The PDK used here is IHP SG13G2 with a modified .lib file: the timing, capacitance and power values were changed, while the .lef, .gds and wire RC files are unchanged. All results below are for the modified .lib, and differ from what the original PDK gives.

--- src/rtl/parity_pkg.sv ---
// Shared types and constants for the parity frame shifter.
// State encodings, widths and the parity helper live here.
package parity_pkg;

  localparam int DATA_W  = 7;
  localparam int FRAME_W = 8;
  localparam int CNT_W   = 8;
  localparam int IDX_W   = 3;

  typedef enum logic [1:0] {
    IDLE  = 2'd0,
    SHIFT = 2'd1,
    DONE  = 2'd2
  } state_e;

  // Even mode: p = XOR(data); odd mode inverts it.
  function automatic logic calc_parity(
    input logic [DATA_W-1:0] data,
    input logic              odd
  );
    return (^data) ^ odd;
  endfunction

endpackage

--- src/rtl/parity_gen.sv ---
// Combinational frame builder: {data, parity bit}.
// Ports: data_i (7b payload), odd_i (mode), frame_o (8b frame).
module parity_gen
  import parity_pkg::*;
(
  input  logic [DATA_W-1:0]  data_i,
  input  logic               odd_i,
  output logic [FRAME_W-1:0] frame_o
);

  assign frame_o = {data_i, calc_parity(data_i, odd_i)};

endmodule

--- src/rtl/parity_frame_shifter.sv ---
// Accepts a 7-bit word, appends parity, shifts the frame MSB first.
// Ports: clk/rst, in_* upstream handshake, ser_* serial side,
// frame_done pulse and wrapping frame_cnt.
module parity_frame_shifter
  import parity_pkg::*;
(
  input  logic              clk,
  input  logic              rst,
  input  logic              in_valid,
  input  logic [DATA_W-1:0] in_data,
  input  logic              in_odd,
  output logic              in_ready,
  input  logic              ser_ready,
  output logic              ser_out,
  output logic              ser_valid,
  output logic              frame_done,
  output logic [CNT_W-1:0]  frame_cnt
);

  state_e               state_q, state_d;
  logic [FRAME_W-1:0]   sreg_q, sreg_d;
  logic [IDX_W-1:0]     idx_q, idx_d;
  logic [CNT_W-1:0]     cnt_q, cnt_d;
  logic [FRAME_W-1:0]   frame;

  parity_gen u_gen (
    .data_i  (in_data),
    .odd_i   (in_odd),
    .frame_o (frame)
  );

  always_ff @(posedge clk) begin
    if (rst) begin
      state_q <= IDLE;
      sreg_q  <= '0;
      idx_q   <= '0;
      cnt_q   <= '0;
    end else begin
      state_q <= state_d;
      sreg_q  <= sreg_d;
      idx_q   <= idx_d;
      cnt_q   <= cnt_d;
    end
  end

  always_comb begin
    state_d = state_q;
    sreg_d  = sreg_q;
    idx_d   = idx_q;
    cnt_d   = cnt_q;
    unique case (state_q)
      IDLE: begin
        // rst overrides in the register, so in_ready
        // reduces to the IDLE test here.
        if (in_valid) begin
          sreg_d  = frame;
          idx_d   = '0;
          state_d = SHIFT;
        end
      end
      SHIFT: begin
        if (ser_ready) begin
          sreg_d = {sreg_q[FRAME_W-2:0], 1'b0};
          idx_d  = idx_q + 3'd1;
          if (idx_q == 3'd7) begin
            state_d = DONE;
          end
        end
      end
      DONE: begin
        cnt_d   = cnt_q + 8'd1;
        state_d = IDLE;
      end
      default: begin
        state_d = IDLE;
      end
    endcase
  end

  assign in_ready   = (state_q == IDLE) && !rst;
  assign ser_valid  = (state_q == SHIFT);
  assign ser_out    = ser_valid & sreg_q[FRAME_W-1];
  assign frame_done = (state_q == DONE);
  assign frame_cnt  = cnt_q;

endmodule

--- config.mk ---
export PLATFORM = ihp-sg13g2
export DESIGN_NAME = parity_frame_shifter
export DESIGN_NICKNAME = d
export VERILOG_FILES = /design/src/rtl/parity_pkg.sv /design/src/rtl/parity_gen.sv /design/src/rtl/parity_frame_shifter.sv
export SDC_FILE = /design/constraint.sdc
export NUM_CORES = 1
export LEC_CHECK = 0
export ABC_AREA = 0
export ABC_CLOCK_PERIOD_IN_PS = 1800
export BUFFER_PORTS_ARGS = -buffer_cell sg13g2_buf_4
export CORE_AREA = 18 18 81 84
export DETAILED_ROUTE_END_ITERATION = 10
export DIE_AREA = 0 0 99 102
export LIB_FILES = /design/modified/sg13g2_stdcell_typ_1p20V_25C.lib
export PLACE_DENSITY = 0.82
export SLEW_MARGIN = 10
export SYNTH_ARGS = -nofsm -noshare
export SYNTH_HDL_FRONTEND = slang
export SYNTH_SLANG_ARGS = --single-unit
--- constraint.sdc ---
create_clock -name clk -period 1.8 [get_ports clk]
set_input_delay 0.09 -clock clk [delete_from_list [all_inputs] [get_ports clk]]
set_output_delay 0.09 -clock clk [all_outputs]
set_load 0.005 [all_outputs]
--- ihp-sg13g2_excerpts/config.mk ---
# Some lines of ihp-sg13g2/config.mk
# The design's config.mk overrides what is set with ?=.
export DONT_USE_CELLS += \
sg13g2_lgcp_1 \
sg13g2_sighold \
sg13g2_slgcp_1 \
sg13g2_dfrbp_2
export CORE_MARGIN ?= 17.5
export PLACE_DENSITY ?= 0.65
export MIN_ROUTING_LAYER    ?= Metal2
export MAX_ROUTING_LAYER    ?= Metal5
--- ihp-sg13g2_excerpts/tech.lef ---
# Some lines of ihp-sg13g2/lef/sg13g2_tech.lef
LAYER Metal1
  TYPE ROUTING ;
  DIRECTION HORIZONTAL ;
  PITCH 0.42 ;
  WIDTH 0.16 ;
END Metal1
LAYER Metal2
  TYPE ROUTING ;
  DIRECTION VERTICAL ;
  PITCH 0.48 ;
  WIDTH 0.20 ;
END Metal2
LAYER Metal3
  TYPE ROUTING ;
  DIRECTION HORIZONTAL ;
  PITCH 0.42 ;
  WIDTH 0.20 ;
END Metal3
LAYER Metal4
  TYPE ROUTING ;
  DIRECTION VERTICAL ;
  PITCH 0.48 ;
  WIDTH 0.20 ;
END Metal4
LAYER Metal5
  TYPE ROUTING ;
  DIRECTION HORIZONTAL ;
  PITCH 0.42 ;
  WIDTH 0.20 ;
END Metal5
# Some lines of ihp-sg13g2/lef/sg13g2_stdcell.lef
SITE CoreSite
  CLASS CORE ;
  SIZE 0.48 BY 3.78 ;
END CoreSite
--- ihp-sg13g2_excerpts/setRC.tcl ---
# Some lines of ihp-sg13g2/setRC.tcl
# kohm/um and pF/um, for estimates until the routed wires are extracted.
set_layer_rc -layer Metal2 -resistance 2.53519E-03 -capacitance 1.69121E-04
set_layer_rc -layer Metal3 -resistance 1.54329E-03 -capacitance 1.82832E-04
set_layer_rc -layer Metal4 -resistance 6.31424E-04 -capacitance 1.66454E-04
set_layer_rc -layer Metal5 -resistance 6.84051E-04 -capacitance 8.57431E-05
set_wire_rc -signal -resistance 2.07259E-03 -capacitance 1.73072E-04
set_wire_rc -clock -resistance 2.48603E-03 -capacitance 1.44812E-04
--- ihp-sg13g2_excerpts/modified/cells.lib ---
/* modified .lib (not the original values) */
/* Excerpt of the modified library that the flow read. It holds, for a selection of cell families,
   the type with the most instances after synthesis. It also covers part of the worst setup path
   after synthesis. Delay tables are given for some arcs of that path, cut to the rows and columns
   near its slews and loads. Of an arc's conditions, only those that set its delay on the path are
   kept. Further tables are examples, with their first few index points only. Other cells,
   attributes and tables are omitted. */
/* /design/modified/sg13g2_stdcell_typ_1p20V_25C.lib (modified) */
library (sg13g2_stdcell_typ_1p20V_25C) {
  delay_model : table_lookup;
  capacitive_load_unit (1,pf);
  leakage_power_unit : "1pW";
  time_unit : "1ns";
  voltage_unit : "1V";
  input_threshold_pct_fall : 50;
  input_threshold_pct_rise : 50;
  nom_voltage : 1.2;
  output_threshold_pct_fall : 50;
  output_threshold_pct_rise : 50;
  slew_lower_threshold_pct_fall : 20;
  slew_lower_threshold_pct_rise : 20;
  slew_upper_threshold_pct_fall : 80;
  slew_upper_threshold_pct_rise : 80;
  power_lut_template (POWER_7x7ds1) {
    variable_1 : input_transition_time;
    variable_2 : total_output_net_capacitance;
  }
  lu_table_template (TIMING_DELAY_7x7ds1) {
    variable_1 : input_net_transition;
    variable_2 : total_output_net_capacitance;
  }
  power_lut_template (passive_POWER_7x1ds1) {
    variable_1 : input_transition_time;
  }
  cell (sg13g2_a21oi_1) {
    area : 9.072;
    cell_leakage_power : 51.5147;
    pin (Y) {
      direction : "output";
      function : "!((A1*A2)+B1)";
      max_capacitance : 0.3;
    }
    pin (A1) {
      direction : "input";
      capacitance : 0.00298378;
    }
    pin (A2) {
      direction : "input";
      capacitance : 0.003019;
    }
    pin (B1) {
      direction : "input";
      capacitance : 0.00284951;
    }
  }
  cell (sg13g2_a22oi_1) {
    area : 10.8486;
    pin (Y) {
      direction : "output";
      function : "!((A1*A2)+(B1*B2))";
      max_capacitance : 0.3;
      timing () {
        related_pin : "A2";
        timing_sense : negative_unate;
        timing_type : combinational;
        when : "(A1 * B1)";
        cell_rise (TIMING_DELAY_7x7ds1) {
          index_1 ("0.0186, 0.0966, 0.174");
          index_2 ("0.001, 0.0234");
          values ( \
            "0.119099, 0.37281", \
            "0.177388, 0.438345", \
            "0.213877, 0.493358" \
          );
        }
      }
    }
    pin (A1) {
      direction : "input";
      capacitance : 0.00307257;
    }
    pin (A2) {
      direction : "input";
      capacitance : 0.00306473;
    }
    pin (B1) {
      direction : "input";
      capacitance : 0.00300749;
    }
    pin (B2) {
      direction : "input";
      capacitance : 0.00298524;
    }
  }
  cell (sg13g2_and2_1) {
    area : 9.072;
    cell_leakage_power : 103.208;
    pin (X) {
      direction : "output";
      function : "(A*B)";
      max_capacitance : 0.3;
      timing () {
        related_pin : "B";
        timing_sense : positive_unate;
        timing_type : combinational;
        cell_fall (TIMING_DELAY_7x7ds1) {
          index_1 ("0.0186, 0.0966, 0.174");
          index_2 ("0.001, 0.0234, 0.039");
          values ( \
            "0.0725049, 0.139199, 0.180561", \
            "0.114892, 0.18292, 0.224453", \
            "0.142617, 0.212236, 0.25391" \
          );
        }
      }
    }
    pin (A) {
      direction : "input";
      capacitance : 0.00330533;
    }
    pin (B) {
      direction : "input";
      capacitance : 0.00329696;
    }
  }
  cell (sg13g2_buf_4) {
    area : 14.5152;
    cell_leakage_power : 242.895;
    pin (X) {
      direction : "output";
      function : "A";
      max_capacitance : 1.2;
      timing () {
        related_pin : "A";
        timing_sense : positive_unate;
        timing_type : combinational;
        cell_rise (TIMING_DELAY_7x7ds1) {
          index_1 ("0.0186, 0.0966");
          index_2 ("0.001, 0.0936");
          values ( \
            "0.0871611, 0.180161", \
            "0.138451, 0.232905" \
          );
        }
      }
    }
    pin (A) {
      direction : "input";
      capacitance : 0.00333193;
    }
  }
  cell (sg13g2_dfrbpq_1) {
    area : 48.9888;
    cell_leakage_power : 331.835;
    pin (Q) {
      direction : "output";
      function : "IQ";
      max_capacitance : 0.3;
      timing () {
        related_pin : "CLK";
        timing_sense : non_unate;
        timing_type : rising_edge;
        cell_rise (TIMING_DELAY_7x7ds1) {
          index_1 ("0.0186, 0.0966");
          index_2 ("0.001, 0.0234, 0.039");
          values ( \
            "0.314187, 0.445328, 0.532393", \
            "0.389705, 0.522001, 0.609299" \
          );
        }
      }
    }
    pin (CLK) {
      direction : "input";
      capacitance : 0.00293586;
      internal_power () {
        rise_power (passive_POWER_7x1ds1) {
          index_1 ("0.0186, 0.0966, 0.174");
          values ( \
            "0.0165702, 0.0159907, 0.0160303" \
          );
        }
      }
    }
    pin (D) {
      direction : "input";
      capacitance : 0.0015048;
    }
    pin (RESET_B) {
      direction : "input";
      capacitance : 0.00539186;
    }
    ff (IQ,IQN) {
      clear : "RESET_B'";
      clocked_on : "CLK";
      next_state : "D";
    }
  }
  cell (sg13g2_inv_1) {
    area : 5.4432;
    cell_leakage_power : 29.6115;
    pin (Y) {
      direction : "output";
      function : "!(A)";
      max_capacitance : 0.3;
      timing () {
        related_pin : "A";
        timing_sense : negative_unate;
        timing_type : combinational;
        cell_fall (TIMING_DELAY_7x7ds1) {
          index_1 ("0.0186, 0.0966");
          index_2 ("0.001, 0.0234");
          values ( \
            "0.0292292, 0.106058", \
            "0.0583358, 0.173239" \
          );
        }
      }
    }
    pin (A) {
      direction : "input";
      capacitance : 0.00301082;
    }
  }
  cell (sg13g2_mux2_1) {
    area : 18.144;
    cell_leakage_power : 120.706;
    pin (X) {
      direction : "output";
      function : "(!S*A0)+(S*A1)";
      max_capacitance : 0.3;
      timing () {
        related_pin : "A0";
        timing_sense : positive_unate;
        timing_type : combinational;
        cell_rise (TIMING_DELAY_7x7ds1) {
          index_1 ("0.0186, 0.0966");
          index_2 ("0.001, 0.0234, 0.039");
          values ( \
            "0.0948702, 0.179673, 0.232977", \
            "0.137516, 0.222718, 0.276138" \
          );
        }
      }
    }
    pin (A0) {
      direction : "input";
      capacitance : 0.00347569;
    }
    pin (A1) {
      direction : "input";
      capacitance : 0.00360576;
    }
    pin (S) {
      direction : "input";
      capacitance : 0.00631289;
    }
  }
  cell (sg13g2_nand2_1) {
    area : 7.2576;
    cell_leakage_power : 50.3723;
    pin (Y) {
      direction : "output";
      function : "!(A*B)";
      max_capacitance : 0.3;
    }
    pin (A) {
      direction : "input";
      capacitance : 0.00256848;
    }
    pin (B) {
      direction : "input";
      capacitance : 0.00265053;
    }
  }
  cell (sg13g2_nand2b_1) {
    area : 9.072;
    pin (Y) {
      direction : "output";
      function : "!(!A_N*B)";
      max_capacitance : 0.3;
      timing () {
        related_pin : "A_N";
        timing_sense : positive_unate;
        timing_type : combinational;
        cell_rise (TIMING_DELAY_7x7ds1) {
          index_1 ("0.0966, 0.174");
          index_2 ("0.001, 0.0234, 0.039");
          values ( \
            "0.0965484, 0.171178, 0.220568", \
            "0.120317, 0.195629, 0.244941" \
          );
        }
      }
    }
    pin (A_N) {
      direction : "input";
      capacitance : 0.00199554;
    }
    pin (B) {
      direction : "input";
      capacitance : 0.00269258;
    }
  }
  cell (sg13g2_nor2_1) {
    area : 7.2576;
    cell_leakage_power : 47.2664;
    pin (Y) {
      direction : "output";
      function : "!(A+B)";
      max_capacitance : 0.3;
      timing () {
        related_pin : "A";
        timing_sense : negative_unate;
        timing_type : combinational;
        cell_rise (TIMING_DELAY_7x7ds1) {
          index_1 ("0.0186, 0.0966");
          index_2 ("0.001, 0.0234, 0.039");
          values ( \
            "0.0553712, 0.22825, 0.346759", \
            "0.086606, 0.269333, 0.38824" \
          );
        }
      }
      internal_power () {
        related_pin : "B";
        rise_power (POWER_7x7ds1) {
          index_1 ("0.0186, 0.0966");
          index_2 ("0.001, 0.0234");
          values ( \
            "0.00343525, 0.00407778", \
            "0.00330696, 0.00368824" \
          );
        }
      }
    }
    pin (A) {
      direction : "input";
      capacitance : 0.0031319;
    }
    pin (B) {
      direction : "input";
      capacitance : 0.00300663;
    }
  }
  cell (sg13g2_o21ai_1) {
    area : 9.072;
    cell_leakage_power : 110.177;
    pin (Y) {
      direction : "output";
      function : "!((A1+A2)*B1)";
      max_capacitance : 0.3;
      timing () {
        related_pin : "A1";
        timing_sense : negative_unate;
        timing_type : combinational;
        cell_rise (TIMING_DELAY_7x7ds1) {
          index_1 ("0.0186, 0.0966");
          index_2 ("0.001, 0.0234, 0.039");
          values ( \
            "0.132346, 0.442781, 0.655348", \
            "0.18879, 0.506943, 0.720071" \
          );
        }
      }
    }
    pin (A1) {
      direction : "input";
      capacitance : 0.00428187;
    }
    pin (A2) {
      direction : "input";
      capacitance : 0.00424256;
    }
    pin (B1) {
      direction : "input";
      capacitance : 0.00407623;
    }
  }
  cell (sg13g2_or3_1) {
    area : 12.7008;
    cell_leakage_power : 110.95;
    pin (X) {
      direction : "output";
      function : "(A+B+C)";
      max_capacitance : 0.3;
      timing () {
        related_pin : "A";
        timing_sense : positive_unate;
        timing_type : combinational;
        cell_rise (TIMING_DELAY_7x7ds1) {
          index_1 ("0.0186, 0.0966");
          index_2 ("0.001, 0.0234, 0.039");
          values ( \
            "0.0871511, 0.178466, 0.237474", \
            "0.142347, 0.234194, 0.293148" \
          );
        }
      }
    }
    pin (A) {
      direction : "input";
      capacitance : 0.00241263;
    }
    pin (B) {
      direction : "input";
      capacitance : 0.0023507;
    }
    pin (C) {
      direction : "input";
      capacitance : 0.00223486;
    }
  }
  cell (sg13g2_tiehi) {
    area : 7.2576;
    cell_leakage_power : 37.1623;
    pin (L_HI) {
      direction : "output";
      function : "1";
    }
  }
  cell (sg13g2_xnor2_1) {
    area : 14.5152;
    cell_leakage_power : 103.227;
    pin (Y) {
      direction : "output";
      function : "!(A^B)";
      max_capacitance : 0.3;
      timing () {
        related_pin : "A";
        timing_sense : non_unate;
        timing_type : combinational;
        cell_rise (TIMING_DELAY_7x7ds1) {
          index_1 ("0.0186, 0.0966, 0.174");
          index_2 ("0.001, 0.0234");
          values ( \
            "0.108792, 0.37283", \
            "0.163876, 0.437166", \
            "0.198094, 0.492734" \
          );
        }
      }
      internal_power () {
        related_pin : "B";
        rise_power (POWER_7x7ds1) {
          index_1 ("0.0186, 0.0966, 0.174");
          index_2 ("0.001, 0.0234, 0.039");
          values ( \
            "0.0100229, 0.00998122, 0.00975382", \
            "0.00959801, 0.00979665, 0.00974838", \
            "0.00960504, 0.00981422, 0.00974493" \
          );
        }
      }
    }
    pin (A) {
      direction : "input";
      capacitance : 0.00511583;
    }
    pin (B) {
      direction : "input";
      capacitance : 0.00463036;
    }
  }
}
(results with the modified .lib)
Cells and area after synthesis, for the excerpt's cell types
{"cell": "dfrbpq_1", "count": 21, "area_um2": 1028.8}
{"cell": "nor2_1", "count": 20, "area_um2": 145.2}
{"cell": "xnor2_1", "count": 11, "area_um2": 159.7}
{"cell": "mux2_1", "count": 6, "area_um2": 108.9}
{"cell": "a21oi_1", "count": 5, "area_um2": 45.4}
{"cell": "nand2_1", "count": 5, "area_um2": 36.3}
{"cell": "and2_1", "count": 4, "area_um2": 36.3}
{"cell": "nand2b_1", "count": 4, "area_um2": 36.3}
{"cell": "inv_1", "count": 3, "area_um2": 16.3}
{"cell": "buf_4", "count": 2, "area_um2": 29.0}
{"cell": "a22oi_1", "count": 2, "area_um2": 21.7}
{"cell": "o21ai_1", "count": 2, "area_um2": 18.1}
{"cell": "or3_1", "count": 1, "area_um2": 12.7}
{"cell": "tiehi", "count": 1, "area_um2": 7.3}
{"cell": "other types (10)", "count": 28, "area_um2": 295.7}
{"cell": "all cells", "count": 115, "area_um2": 1997.6}

Slew, load and delay along the worst setup path after synthesis
Ideal clock, no wire load.
{"block": "synth_path_start", "path_type": "reg2reg", "launch_clk_at_ns": 0.0000}
{"cell": "dfrbpq_1", "arc": "CLK to Q", "edge_in_out": "rise to rise", "input_transition_ns": 0.0000, "load_pF": 0.0180, "arc_delay_ns": 0.3958}
{"cell": "nand2b_1", "arc": "A_N to Y", "edge_in_out": "rise to rise", "input_transition_ns": 0.1660, "load_pF": 0.0035, "arc_delay_ns": 0.1262}
{"cell": "buf_4", "arc": "A to X", "edge_in_out": "rise to rise", "input_transition_ns": 0.0552, "load_pF": 0.0411, "arc_delay_ns": 0.1518}
{"cell": "inv_1", "arc": "A to Y", "edge_in_out": "rise to fall", "input_transition_ns": 0.0716, "load_pF": 0.0145, "arc_delay_ns": 0.1108}
{"cell": "and2_1", "arc": "B to X", "edge_in_out": "fall to fall", "input_transition_ns": 0.0866, "load_pF": 0.0094, "arc_delay_ns": 0.1351}
{"cell": "a22oi_1", "arc": "A2 to Y", "edge_in_out": "fall to rise", "input_transition_ns": 0.0486, "load_pF": 0.0030, "arc_delay_ns": 0.1640}
{"cell": "a21oi_1", "arc": "A1 to Y", "edge_in_out": "rise to fall", "input_transition_ns": 0.1570, "load_pF": 0.0015, "arc_delay_ns": 0.1662}
{"block": "synth_capture", "t_arrival_ns": 1.2498, "required_time_ns": 1.5012, "path_slack_ns": 0.2514}

(results with the modified .lib)
==> reports/results.txt <==
Initial antenna violation count = 0
TritonCTS Sinks = 21
CP Capture Type = register
Leading area contributor after synthesis = dfrbpq_1
Worst Skew = 10.5 ps
First-pass GRT wire length = 5950 um
H-Tree Depth = 2
Total congestion overflow = 0
Worst setup SP type = register
Number of global-route vias before repair = 929
Final net count = 185
Crit path depth = 5
Antenna-violating nets left = 0
CP Class = reg -> reg
Final Hold Viols = 0
Sequential share of the synthesized area = 51.5%
Reg2Reg Depth = 5
CP max FO = 5
WHS = 149 ps
Fin. max-slew vios = 0
Die ar. = 10100 um2
Final number of setup-violating endpoints = 0
CP required = 1780 ps
Leakage power = 65.4 nW
Hold Crit Depth = 3
WL Metal4 = 86 um
CTS Buf Count = 5
Last weighted congestion value of the routability-driven placer = 0.491
Top_reg_cell synth = dfrbpq_1
Rel. slew slack = 89.5%
Non-Filler Instances = 174
Placed Area = 2510 um2
Post-synth top area share = 51.5%
Power Density = 499 nW/um2
Peak supply drop = 0.00466 V
Largest net degree at the start of global routing = 9
Area of the mapped netlist = 2000 um2
Core area = 4010 um2
Cells after synthesis = 115
HPWL Detailed = 2940 um
DR WL/cell = 21.3 um
Reg2Reg Capture Point = frame_cnt[5]$_SDFFE_PP0P_
Initial DRT Pass Iterations = 4
Worst-path clk slew = 90 ps
Hold Startpoint = ser_ready
Critical-path top delay cell = dfrbpq_2
MaxCap Viol Count = 0
Critical Path Max Stage Delay = 460 ps
Residual DRC = 0
Max Used Layer = Metal4
Max Clk Rate = 0.573 GHz
Syn_area_per_cell = 17.4 um2
Routed length on Metal2 = 2100 um
Die H = 102 um
Die W = 99 um
Post-synth top cells = dfrbpq_1, nor2_1, xnor2_1
Crit path buf inv count = 1
Final setup margin = 53.6 ps
Placed Cells = 164
Initial DRC count = 84
P&R area growth vs syn = 30.4%
DP Worst Slack = 93.3 ps
WP data arrival = 1720 ps
Reg2reg setup slack = 50 ps
PortBufs = 23
CTS tree = built
Hold Path Sink = state_q[1]$_SDFFE_PP0P_
Fill cells = 201
Initial Util = 49.8%
Clock Latency Late Sink = 260 ps
GRT Util Overall = 5.58%
Longest Clk Path Bufs = 2
Max-fanout violation count = 0
CP delay by family, top = compound AO/OA/AOI/OAI gates
Metal3 wire len = 1520 um
Fin crit share = 97.0%
Worst Tran Pin Value = 264 ps
Finished Cell Area = 2610 um2
Most common cell in the netlist = dfrbpq_1
Post-Route WL = 3700 um
Via count = 920
Fraction of layout cells with a size suffix above 1 = 20.1%
Worst Hold Class = in -> reg
Worst R2R Start = state_q[0]$_SDFFE_PP0P_
Yosys reg bits = 21
Largest cells by area after synthesis = dfrbpq_1, xnor2_1, nor2_1
Crit path time final = 1750 ps
CTS Root Buffer Type = buf_2
Worst-path cell chain = nand2b_1 -> inv_2 -> nand3_1 -> o21ai_1 -> a21oi_1
Diode count = 0
Unique masters post-synth = 24
Synth warnings = 1
Cell Rows = 17
Outcome = finished clean
Tap cell count = 0
Via density = 5.29
I/O Pins = 24
[worst max path at each step]
stage | to | startpoint | slack (ps)
after floorplan | sreg_q[1]$_SDFFE_PP0P_ | state_q[1]$_SDFFE_PP0P_ | 250
after global placement | frame_cnt[5]$_SDFFE_PP0P_ | state_q[0]$_SDFFE_PP0P_ | 230
after detailed placement | frame_cnt[5]$_SDFFE_PP0P_ | state_q[0]$_SDFFE_PP0P_ | 90
after CTS | frame_cnt[5]$_SDFFE_PP0P_ | state_q[0]$_SDFFE_PP0P_ | 50
after global routing | sreg_q[1]$_SDFFE_PP0P_ | state_q[1]$_SDFFE_PP0P_ | -20
final | frame_cnt[5]$_SDFFE_PP0P_ | state_q[0]$_SDFFE_PP0P_ | 50
[worst min-delay path, delay by kind of cell]
kind | cells | cell delay (ps)
AND/OR/NAND/NOR | 2 | 170
buffers and inverters | 1 | 80
[metal layers]
metal / GRT usage, % / vias up
Metal2: 14.8 / 405
Metal4: 0 / 0
Metal5: 0 / -
Metal1: - / 494
Metal3: 8.21 / 21
[cells in the final DEF (no fill, tap or decap), drive strengths merged]
cell type and n:
buf 39, tiehi 21, dfrbpq 21, nor2 20, xnor2 11, nor3 10, mux2 7, inv 7
nand2 5, a21oi 5, nand2b 4, and2 4, xor2 4, nand4 2, nand3 2, a22oi 2
nand3b 2, o21ai 2, nor2b 2, nor4 2, or3 1, dlygate4sd3 1
[kinds of logic (layout without fill, tap and decap cells)]
logic type / Yosys count / count (layout) / share of synthesized area [%]
simple gates: 54 / 54 / 23.2
buf+inv: 8 / 47 / 3.36
xor+xnor: 15 / 15 / 10.9
compound gates: 9 / 9 / 4.27
other cells: 1 / 21 / 0.363
mux: 7 / 7 / 6.45
flops: 21 / 21 / 51.5
[sequential cells by signal (all words and copies together) (netlist names)]
register   cells
frame_cnt      8
idx_q          3
sreg_q         8
state_q        2
[layout make-up]
class	instances	area (um2)	area share, %
clock inverter	3	16.3	0.627
multi-input combinational	85	902	34.6
tie	21	152	5.85
clock buffer	5	45.4	1.74
sequential	21	1030	39.6
timing repair buffer	35	434	16.6
inverter	4	25.4	0.975
[report_power, final]
| group | total (mW) | internal (mW) | switching [mW] |
|---|---|---|---|
| Combinational | 0.120 | 0.0715 | 0.0486 |
| Sequential | 0.978 | 0.970 | 0.00779 |
| Clock | 0.201 | 0.0918 | 0.109 |
| Total | 1.30 | 1.13 | 0.165 |
[metrics by stage]
| step | total power [mW] | TNS (ps) | utilization [%] |
|---|---|---|---|
| after CTS | 1.30 | 0 | 64.0 |
| after floorplan | 1.07 | 0 | - |
| after global placement | 1.11 | 0 | 62.5 |
| final | 1.30 | 0 | 65.0 |
| after detailed placement | 1.12 | 0 | 62.5 |
| after global routing | 1.33 | -23.7 | 65.0 |
[timing repair]
item,CTS,global route
gates resized for setup,0,5
endpoints found under the hold margin,0,1
setup buffers,0,1
endpoints found under the setup margin,0,5
hold buffers,0,1
Power figures use the tool's default switching activity.
